`src/rtl/dither_dpwm_gen.sv`:
```
// Dithered counter-based DPWM: integer duty drives the counter compare, the fraction dithers +1 per period.
// Optional dead-time gate pair (pwm_hs/pwm_ls) is built when DPWM_DEADTIME_EN is defined.
module dither_dpwm_gen #(
    parameter int DUTY_W      = 9,
    parameter int DITHER_BITS = 3
`ifdef DPWM_DEADTIME_EN
    ,parameter int DT_W       = 4
`endif
) (
    input  logic                            clk_in,
    input  logic                            rst,
    input  logic [DUTY_W-1:0]               d_n_input,
    input  logic                            d_valid,
`ifdef DPWM_DEADTIME_EN
    input  logic [DT_W-1:0]                 dt_cfg,
    output logic                            pwm_hs,
    output logic                            pwm_ls,
`endif
    output logic                            period_start,
    output logic [DUTY_W-DITHER_BITS:0]     ditherin,
    output logic [DITHER_BITS-1:0]          dith_cnt,
    output logic                            pwm_out
);
    localparam int CNT_W = DUTY_W - DITHER_BITS;

    logic [CNT_W-1:0]       r_cnt;
    logic [DUTY_W-1:0]      r_shadow;
    logic [DITHER_BITS-1:0] r_dith;
    logic [CNT_W:0]         r_ditherin;
    logic                   r_pwm;

    logic                   w_tc;
    logic [CNT_W-1:0]       w_cnt_nxt;
    logic [DUTY_W-1:0]      w_shadow_nxt;
    logic [DITHER_BITS-1:0] w_dith_nxt;
    logic                   w_dbit;
    logic [CNT_W:0]         w_eff_nxt;
    logic [CNT_W:0]         w_ditherin_nxt;
    logic                   w_pwm_nxt;

    function automatic logic [DITHER_BITS-1:0] f_bitrev(input logic [DITHER_BITS-1:0] v);
        logic [DITHER_BITS-1:0] r;
        r = '0;
        for (int i = 0; i < DITHER_BITS; i++) r[i] = v[DITHER_BITS-1-i];
        return r;
    endfunction

    assign w_tc         = &r_cnt;
    assign w_cnt_nxt    = r_cnt + 1'b1;
    // Shadow next-value so a strobe in the TC cycle still reaches the next period.
    assign w_shadow_nxt = d_valid ? d_n_input : r_shadow;
    assign w_dith_nxt   = w_tc ? r_dith + 1'b1 : r_dith;
    assign w_dbit       = f_bitrev(w_dith_nxt) < w_shadow_nxt[DITHER_BITS-1:0];
    // One extra bit so full-scale integer plus dither reaches 100% instead of wrapping.
    assign w_eff_nxt    = {1'b0, w_shadow_nxt[DUTY_W-1:DITHER_BITS]} + {{CNT_W{1'b0}}, w_dbit};
    assign w_ditherin_nxt = w_tc ? w_eff_nxt : r_ditherin;
    assign w_pwm_nxt    = {1'b0, w_cnt_nxt} < w_ditherin_nxt;

    always_ff @(posedge clk_in or posedge rst) begin
        if (rst) begin
            r_cnt      <= '0;
            r_shadow   <= '0;
            r_dith     <= '0;
            r_ditherin <= '0;
            r_pwm      <= 1'b0;
        end else begin
            r_cnt      <= w_cnt_nxt;
            r_shadow   <= w_shadow_nxt;
            r_dith     <= w_dith_nxt;
            r_ditherin <= w_ditherin_nxt;
            r_pwm      <= w_pwm_nxt;
        end
    end

    assign period_start = (r_cnt == '0) & ~rst;
    assign ditherin     = r_ditherin;
    assign dith_cnt     = r_dith;
    assign pwm_out      = r_pwm;

`ifdef DPWM_DEADTIME_EN
    logic [DT_W-1:0] r_dt;
    logic [DT_W-1:0] r_run;
    logic            r_hs;
    logic            r_ls;
    logic [DT_W-1:0] w_dt_nxt;
    logic [DT_W-1:0] w_run_nxt;

    assign w_dt_nxt  = w_tc ? dt_cfg : r_dt;
    // Cycles since the last pwm_out edge, saturating so any dt_cfg is eventually reached.
    assign w_run_nxt = (w_pwm_nxt != r_pwm) ? '0 : ((&r_run) ? r_run : r_run + 1'b1);

    always_ff @(posedge clk_in or posedge rst) begin
        if (rst) begin
            r_dt  <= '1;
            r_run <= '0;
            r_hs  <= 1'b0;
            r_ls  <= 1'b0;
        end else begin
            r_dt  <= w_dt_nxt;
            r_run <= w_run_nxt;
            r_hs  <= w_pwm_nxt & (w_run_nxt >= w_dt_nxt);
            r_ls  <= ~w_pwm_nxt & (w_run_nxt >= w_dt_nxt);
        end
    end

    assign pwm_hs = r_hs;
    assign pwm_ls = r_ls;
`endif
endmodule
```
`config.mk`:
```
export PLATFORM = asap7
export DESIGN_NAME = dither_dpwm_gen
export DESIGN_NICKNAME = d
export VERILOG_FILES = /design/src/rtl/dither_dpwm_gen.sv
export SDC_FILE = /design/constraint.sdc
export NUM_CORES = 1
export LEC_CHECK = 0
export BUFFER_PORTS_ARGS = -buffer_cell BUFx4_ASAP7_75t_R
export CORE_AREA = 1 1 9.3 9.5
export CORNER = TC
export DETAILED_ROUTE_END_ITERATION = 16
export DIE_AREA = 0 0 10.3 10.5
export GPL_TIMING_DRIVEN = 0
export SETUP_SLACK_MARGIN = 20.0
export SLEW_MARGIN = 20
export SYNTH_ARGS = -nofsm -noshare
export SYNTH_HDL_FRONTEND = slang
export SYNTH_SLANG_ARGS = --single-unit
```
`constraint.sdc`:
```
# times in ps, capacitances in fF
create_clock -name clk_in -period 405 [get_ports clk_in]
set_clock_uncertainty 20 [all_clocks]
set_input_delay 60.75 -clock clk_in [delete_from_list [all_inputs] [get_ports clk_in]]
set_output_delay 60.75 -clock clk_in [all_outputs]
set_load 0.5 [all_outputs]
```
==> results.toml, run 1 <==
[logic_synthesis]
synth_cells = 159
ys_seq_area_share_pct = 42.84
synth.distinct_cells = 32
synth.cell_area_um2 = 23.01
synthFlopType = "DFFASRHQNx1"
synthTopCellsByArea = "DFFASRHQNx1, OAI21x1, AND2x2"
synth-seq-cells = 26
synthArstFlopShare_pct = 100.0
syn-mean-instance-area_um2 = 0.1447
ys_warn_count = 1
synth.top_cell.area_share_pct = 42.84
yosysTopAreaCell = "DFFASRHQNx1"

[power]
internal_power_uw = 78.60
combPwrFrac_pct = 22.8
pwr-share-seq_pct = 49.0
power.total_uw = 117.8
vdd.ir_drop.worst_v = 0.001391
p_leak_nw = 26.16
p_clk_share_pct = 28.2
switching_power_uw = 39.14
swShare_pct = 33.24
power_density_mw_per_mm2 = 3900

[cts]
clkTransAtPathRegs_ps = 47
cts_max_level = 1
cts_tree = "done"
cts_made_buffers = 3
clk_latency_ps = 52
root_buffer = "BUFx2"
clock_path_buffers = 2
clock_sinks = 26

[placed_design]
gp_congestion = 0.4978
io_buffer_count = 22
dp_hpwl_um = 311.7
place_area_um2 = 28.15

[status]
status = "complete, but fails checks"
violations = "negative setup slack"

[route]
ant_nets = 0
routed_wl_um = 421
drt_iter0_markers = 28
route.m3.wl_um = 190
drcViolationCount = 0
m2Wirelength_um = 190
dr.pass1.iters = 2
viasPerCell = 5.663
wl_per_cell_um = 1.462
vias = 1631
wl_m4_um = 30

[floorplanning]
initial_utilization_pct = 33.27
io_pins = 24
rows = 31
die_h_um = 10.50
die_w_um = 10.30
dieArea_um2 = 108.2
core_area_um2 = 69.15

[timing]
timing.fmax_mhz = 2276
slew_headroom_pct = 83.76
final-setup-viol-count = 1
worst_slack_ps = -34.42
finalMaxSlewViolations = 0
final-hold-violation-count = 0
fin_crit_sh_pct = 108.5
rsz0062_at_grt = "yes"
holdWs_ps = 8.235
worst_pin_slew_ps = 51.96
min_period_ps = 439.4

[worst_setup_path]
cp.required_ps = 423
worstPathArrival_ps = 457
crit_fanout = 6
crit_type = "flop to flop"
cpMaxStageDelayCell = "DFFASRHQNx1"
worstPathCellList = "BUFx6f -> OR5x1 -> BUFx6f -> OA31x2 -> OA221x2 -> OA211x2 -> OR4x1 -> AO32x1 -> OR3x1 -> AO221x1 -> NAND3x1"
crit_top_cell = "BUFx6f"
worstSetupEndpointType = "flop"
slowest_delay_ps = 69
start_kind = "flop"

[cells_and_area]
synthToLayoutAreaGrowth_pct = 31.24
drive_gt1_share_pct = 40.71
final_cell_area_um2 = 30.20
most-common-layout-cells = "DFFASRHQNx1, TIEHIx1, BUFx4, INVx1"
antennaDiodeCount = 0
nets = 239
fill_cells = 390

[hold_path]
min_path_type = "primary input to async pin"

[grt]
grt_max_degree = 28
grt_usage_pct = 4.909
grt_overflow = 0
grt_pass1_wl_um = 689
grt_pass1_vias = 1483

[flow_run]
max-cap-violations = 0
## final cells by class
type | count | area, um2 | area share (%)
inverter | 20 | 0.8748 | 2.897
tie | 26 | 1.137 | 3.766
timing repair buffer | 38 | 3.805 | 12.60
clock buffer | 3 | 0.2187 | 0.7243
tap | 62 | 1.808 | 5.987
clock inverter | 1 | 0.07290 | 0.2414
buffer | 12 | 1.035 | 3.428
sequential | 26 | 9.856 | 32.64
multi-input combinational | 100 | 11.39 | 37.71
## final timing paths
kind,from,endpoint,slack [ps],cells past startpoint
min in group clk_in,d_n_input[0],r_shadow[0],11,2
worst max register to register,r_cnt[1],pwm_out,-34,11
max in group asynchronous,rst,r_shadow[2],304,4
worst max-delay path,r_cnt[1],pwm_out,-34,11
worst min-delay path,rst,r_shadow[7],8,3
worst min register to register,ditherin[3],ditherin[3],44,1
## sequential cells by signal (all words and copies together), names as in the netlist
register  cells
dith_cnt      3
ditherin      7
pwm_out       1
r_cnt         6
r_shadow      9
## cells in the mapped netlist (all sizes together), types with 4 or more instances
| cell | number |
|---|---|
| AND2 | 11 |
| OR3 | 8 |
| DFFASRHQN | 26 |
| BUF | 12 |
| OAI21 | 9 |
| INV | 20 |
| NOR2 | 10 |
| XOR2 | 4 |
| OA21 | 7 |
| AO21 | 10 |
| OA211 | 5 |
## per-stage QoR
step / utilization [%] / worst slack [ps] / setup TNS, ps / cells
2_1_floorplan: - / -40.53 / -40.53 / 184
3_3_place_gp: 40.71 / -56.33 / -57.40 / 268
3_5_place_dp: 40.71 / -56.79 / -58.04 / 268
4_1_cts: 42.61 / -40.47 / -40.47 / 283
5_1_grt: 43.66 / -43.52 / -43.52 / 288
6_report: 43.66 / -34.42 / -34.42 / 288
## worst max-delay path, delay by kind of cell, from the launching register on
kind	cells	cell delay, ps
flip-flops	1	69
AO/OA/AOI/OAI	5	168
AND/OR/NAND/NOR	4	123
buffers and inverters	2	44
## layer usage
layer / track usage, % / share of wire (%) / vias up
M2: 11.49 / 45 / 896
M6: 0 / 0 / 0
M5: 1.521 / 2.1 / 0
M4: 1.727 / 7.1 / 10
M3: 9.264 / 45 / 74
M7: 0 / 0 / -
M1: - / - / 651
## power by group through the flow
stage | Clock (mW) | Sequential [mW] | Combinational [mW]
after global placement | 0 | 0.0598 | 0.0244
final | 0.0332 | 0.0577 | 0.0268
after CTS | 0.0343 | 0.0578 | 0.0253
after global routing | 0.0360 | 0.0579 | 0.0284
after floorplan | 0 | 0.0597 | 0.0193
after detailed placement | 0 | 0.0598 | 0.0245
## logic make-up (layout without fill, tap and decap cells)
group | count (synthesis) | after routing | share of synthesized area [%]
XOR/XNOR | 6 | 6 | 4.183
other | 1 | 26 | 0.1901
buffers and inverters | 32 | 74 | 8.238
AND/OR/NAND/NOR | 49 | 49 | 20.53
AO/OA/AOI/OAI | 45 | 45 | 24.02
flip-flops | 26 | 26 | 42.84
## timing repair
| action | in CTS | in global routing |
|---|---|---|
| endpoints found under the setup margin | 5 | 4 |
| pin swaps | 10 | 5 |
| resized for setup | 0 | 2 |
| setup buffers | 11 | 2 |
| hold buffers | 0 | 1 |
| hold endpoints to repair | 0 | 2 |
Power figures use the tool's default switching activity.
==> inputs of run 2 (changes only) <==
GPL_TIMING_DRIVEN = default   (was 0)
PLACE_DENSITY_LB_ADDON = 0.05   (was default)
==> run 2 against run 1 <==
  * The flow still finishes with violations (negative setup slack)
  * Combinational power rose by 13%
  * Via count grew 4.2%
  * Sequential power is essentially flat
  * Wire length grew 12%
  * Critical path type unchanged
  * Critical endpoint unchanged
==> results.toml, run 2 (synthesized netlist as in run 1, its figures left out) <==
[worst_setup_path]
worstPathArrival_ps = 437
crit_fanout = 6
slowest_delay_ps = 70
crit_family = "compound AO/OA/AOI/OAI gates"
cp.required_ps = 422
crit_type = "flop to flop"
start_kind = "flop"
crit_buf_inv = 0
worstPathCellList = "OR5x1 -> OA31x2 -> OA221x2 -> OA211x2 -> OR4x1 -> AO32x1 -> OR3x1 -> AO221x1 -> NAND3x1"
cpMaxStageDelayCell = "DFFASRHQNx1"
worstSetupEndpointType = "flop"

[cts]
clk_latency_ps = 52
clock_path_buffers = 2
cts_max_level = 1
clock_sinks = 26
clkTransAtPathRegs_ps = 45
cts_resized = 0
root_buffer = "BUFx2"
cts_tree = "done"
cts_made_buffers = 3
hold_buffers = 0

[route]
drcViolationCount = 0
wl_per_cell_um = 1.589
ant_nets = 0
dr.pass1.iters = 2
drt_iter0_markers = 40
viasPerCell = 5.721
vias = 1699
routed_wl_um = 472

[status]
violations = "negative setup slack"
status = "complete, but fails checks"

[grt]
grt_overflow = 0
grt_max_degree = 27
grt_pass1_vias = 1640
grt_usage_pct = 5.523
grt_pass1_wl_um = 773

[placed_design]
place_inst = 293
dp_hpwl_um = 377.7
gp_congestion = 0.5402
io_buffer_count = 23
dpl_worst_slack_ps = -14.60

[timing]
timing.fmax_mhz = 2381
rsz0062_at_grt = "yes"
worst_pin_slew_ps = 82.96
final-setup-viol-count = 1
worst_slack_ps = -15.05
final-hold-violation-count = 0
fin_crit_sh_pct = 103.7
finalMaxSlewViolations = 0
min_period_ps = 420.1
slew_headroom_pct = 74.07

[cells_and_area]
largest_reg_flops = 9
drive_gt1_share_pct = 42.55
layout_commonest_cell = "BUFx3"
stdcell_count = 297
largest-register = "r_shadow"
most-common-layout-cells = "BUFx3, DFFASRHQNx1, TIEHIx1, BUFx4, INVx1"
nets = 249
antennaDiodeCount = 0
synthToLayoutAreaGrowth_pct = 33.65

[power]
vdd.ir_drop.worst_v = 0.001110
power_density_mw_per_mm2 = 3858
p_leak_nw = 27.28

[hold_path]
min_path_type = "primary input to flop"

[floorplanning]
core_area_um2 = 69.15
dieArea_um2 = 108.2
die_h_um = 10.50
rows = 31
initial_utilization_pct = 33.27
io_pins = 24
die_w_um = 10.30

[flow_run]
max-cap-violations = 0
## run 2: path summary, 6_finish.rpt
kind / start / end / slack, ps / depth (start not counted)
min: d_n_input[7] / r_shadow[7] / 16 / 2
max: r_cnt[0] / pwm_out / -15 / 9
min reg2reg: ditherin[4] / ditherin[4] / 44 / 1
max in group asynchronous: rst / dith_cnt[1] / 306 / 3
min in group asynchronous: rst / r_cnt[3] / 26 / 3
max reg2reg: r_cnt[0] / pwm_out / -15 / 9
## run 2: report_power, final
group	leakage (nW)	switching [mW]	total, mW	internal (mW)
Clock	0.205	0.0227	0.0305	0.00780
Combinational	22.6	0.0146	0.0304	0.0158
Sequential	4.43	0.00107	0.0577	0.0566
Total	27.3	0.0384	0.119	0.0802
## run 2: worst register-to-register path: stages (launching register included)
cell	delay, ps
DFFASRHQNx1	70
OR5x1	57
OA31x2	31
OA221x2	44
OA211x2	36
OR4x1	40
AO32x1	34
OR3x1	29
AO221x1	32
NAND3x1	13
## run 2: stage by stage
step / power, mW / utilization, % / hold slack (ps) / setup TNS [ps] / area [um2]
2_1_floorplan: 0.07901 / - / 39.37 / -40.53 / 24.10
3_3_place_gp: 0.08961 / 44.02 / 45.06 / -11.66 / 30.44
3_5_place_dp: 0.08981 / 44.02 / 46.51 / -14.60 / 30.44
4_1_cts: 0.1198 / 44.34 / 14.13 / -15.92 / 30.66
5_1_grt: 0.1235 / 44.47 / 12.88 / -26.86 / 30.75
6_report: 0.1186 / 44.47 / 16.27 / -15.05 / 30.75
## run 2: timing repair
action | 4_1_cts | 5_1_grt
endpoints found under the setup margin | 3 | 3
setup buffers | 0 | 1
pin swaps | 1 | 6
## run 2: metal layers
layer | wire length [um] | GRT usage [%]
M7 | 0 | 0
M3 | 229 | 11.20
M2 | 201 | 12.45
M4 | 28 | 1.433
M6 | 0 | 0
M5 | 13 | 1.755
## run 2: cell type report
cell class | count | area, um2
sequential | 26 | 9.856
multi-input combinational | 100 | 11.21
inverter | 20 | 0.8748
fill | 379 | 38.40
clock buffer | 3 | 0.2187
tie | 26 | 1.137
tap | 62 | 1.808
timing repair buffer | 60 | 5.642
==> inputs of run 3 (changes only) <==
CELL_PAD_IN_SITES_DETAIL_PLACEMENT = 1   (was default)
CELL_PAD_IN_SITES_GLOBAL_PLACEMENT = 1   (was default)
==> run 3 against run 2 <==
  * The flow still finishes with violations (negative setup slack)
  * Power fell by 1.2%
  * Setup slack got worse by 4.2 ps
  * Non-clock buffer count rose by 2
  * Wire length rose by 7.2%
  * Worst hold slack got worse by 2.3 ps
  * Die area did not move
  * Clock-buffer cell count did not move
  * Largest power group unchanged
==> results.toml, run 3 (synthesized netlist as in run 1, its figures left out) <==
[cells_and_area]
drive_gt1_share_pct = 43.46
synthToLayoutAreaGrowth_pct = 35.17
largest_reg_flops = 9
final_cell_area_um2 = 31.10
utilization_pct = 44.97
largest-register = "r_shadow"
layout_commonest_cell = "BUFx3"
stdcell_count = 299
most-common-layout-cells = "BUFx3, DFFASRHQNx1, TIEHIx1, BUFx4, INVx1"
antennaDiodeCount = 0
nets = 251

[placed_design]
io_buffer_count = 23
place_inst = 295
dp_hpwl_um = 412.6
gp_congestion = 0.5392
place_area_um2 = 30.56

[cts]
cts_max_level = 1
root_buffer = "BUFx2"
clk_latency_ps = 51
cts_made_buffers = 3
clock_path_buffers = 2
clkTransAtPathRegs_ps = 43
clock_sinks = 26
cts_tree = "done"
hold_buffers = 0

[route]
dr.pass1.iters = 5
ant_nets = 0
drcViolationCount = 0
m2Wirelength_um = 205
route.m3.wl_um = 271
wl_per_cell_um = 1.692
viasPerCell = 5.753
wl_m4_um = 18
vias = 1720
routed_wl_um = 506
drt_iter0_markers = 37

[hold_path]
holdPathEnd = "r_shadow[0]"
hold_start = "d_n_input[0]"
min_path_type = "primary input to flop"
min_path_cells = 2

[timing]
rsz0062_at_grt = "yes"
fin_crit_sh_pct = 104.7
timing.fmax_mhz = 2357
worst_pin_slew_ps = 81.14
final-setup-viol-count = 1
holdWs_ps = 13.99
slew_headroom_pct = 74.64
worst_slack_ps = -19.20
final-hold-violation-count = 0
min_period_ps = 424.2
finalMaxSlewViolations = 0
tns_ps = -19.20

[worst_setup_path]
reg2reg_depth = 9
crit_fanout = 5
regToRegSetupSlack_ps = -19
worstSetupEndpointType = "flop"
timing.rr.start = "r_cnt[0]"
worstPathArrival_ps = 440
start_kind = "flop"
cp.required_ps = 421
crit_type = "flop to flop"
r2r_end = "pwm_out"
startpoint = "r_cnt[0]"

[power]
p_leak_nw = 28.06
vdd.ir_drop.worst_v = 0.001228
power_density_mw_per_mm2 = 3771

[grt]
grt_pass1_wl_um = 821
grt_pass1_vias = 1773
grt_max_degree = 27
grt_overflow = 0
grt_usage_pct = 5.885

[floorplanning]
dieArea_um2 = 108.2
rows = 31
core_area_um2 = 69.15
die_h_um = 10.50
die_w_um = 10.30
io_pins = 24
initial_utilization_pct = 33.27

[flow_run]
max-cap-violations = 0

[status]
status = "complete, but fails checks"
violations = "negative setup slack"
run 3: cell types whose count changed in the layout (fill, tap and decap cells not counted):
cell | before | now
AND5x2 | 0 | 1
AND5x1 | 1 | 0
BUFx3 | 36 | 38
run 3: worst max path at each step:
| stage | endpoint | slack (ps) | cells past startpoint |
|---|---|---|---|
| after CTS | pwm_out | -19 | 9 |
| after global placement | pwm_out | -15 | 11 |
| final | pwm_out | -19 | 9 |
| after floorplan | pwm_out | -41 | 11 |
| after global routing | pwm_out | -29 | 9 |
| after detailed placement | pwm_out | -23 | 11 |
run 3: cell type report:
cell class              count  area [um2]
fillers                   476       38.05
repair buffers             62       5.817
multi-input cells         100       11.39
tie cells                  26       1.137
flip-flops and latches     26       9.856
inverters                  20      0.8748
clock buffers               3      0.2187
well taps                  62       1.808
run 3: report_power, final:
part / total (mW) / internal, mW / switching (mW) / leakage [nW]
Clock: 0.0301 / 0.00780 / 0.0223 / 0.205
Sequential: 0.0578 / 0.0567 / 0.00116 / 4.43
Combinational: 0.0293 / 0.0149 / 0.0144 / 23.4
run 3: layer usage:
metal  share of wire (%)  vias to the layer above  track usage (%)
M1                     -                      674                -
M2                    41                      987            12.31
M3                    54                       43            13.22
M4                   3.6                       16            1.139
M5                   2.2                        0            1.677
M6                     0                        0                0
M7                     0                        -                0
run 3: what timing repair did:
action                                  in CTS  in global routing
pin swaps                                    6                  1
resized for setup                            1                  1
setup buffers                                1                  0
endpoints found under the setup margin       3                  3
run 3: critical path, stage by stage, from the launching register on:
cell and delay, ps:
DFFASRHQNx1 69, OR5x1 61, OA31x2 33, OA221x2 40
OA211x2 34, OR4x1 41, AO32x1 34, OR3x1 29
AO221x1 33, NAND3x1 14
run 3: metrics by stage:
step / total power, mW / worst slack [ps]
CTS: 0.1183 / -19.17
detailed placement: 0.08927 / -22.80
floorplan: 0.07901 / -40.53
global placement: 0.08888 / -14.77
global route: 0.1219 / -28.53
finish: 0.1173 / -19.20
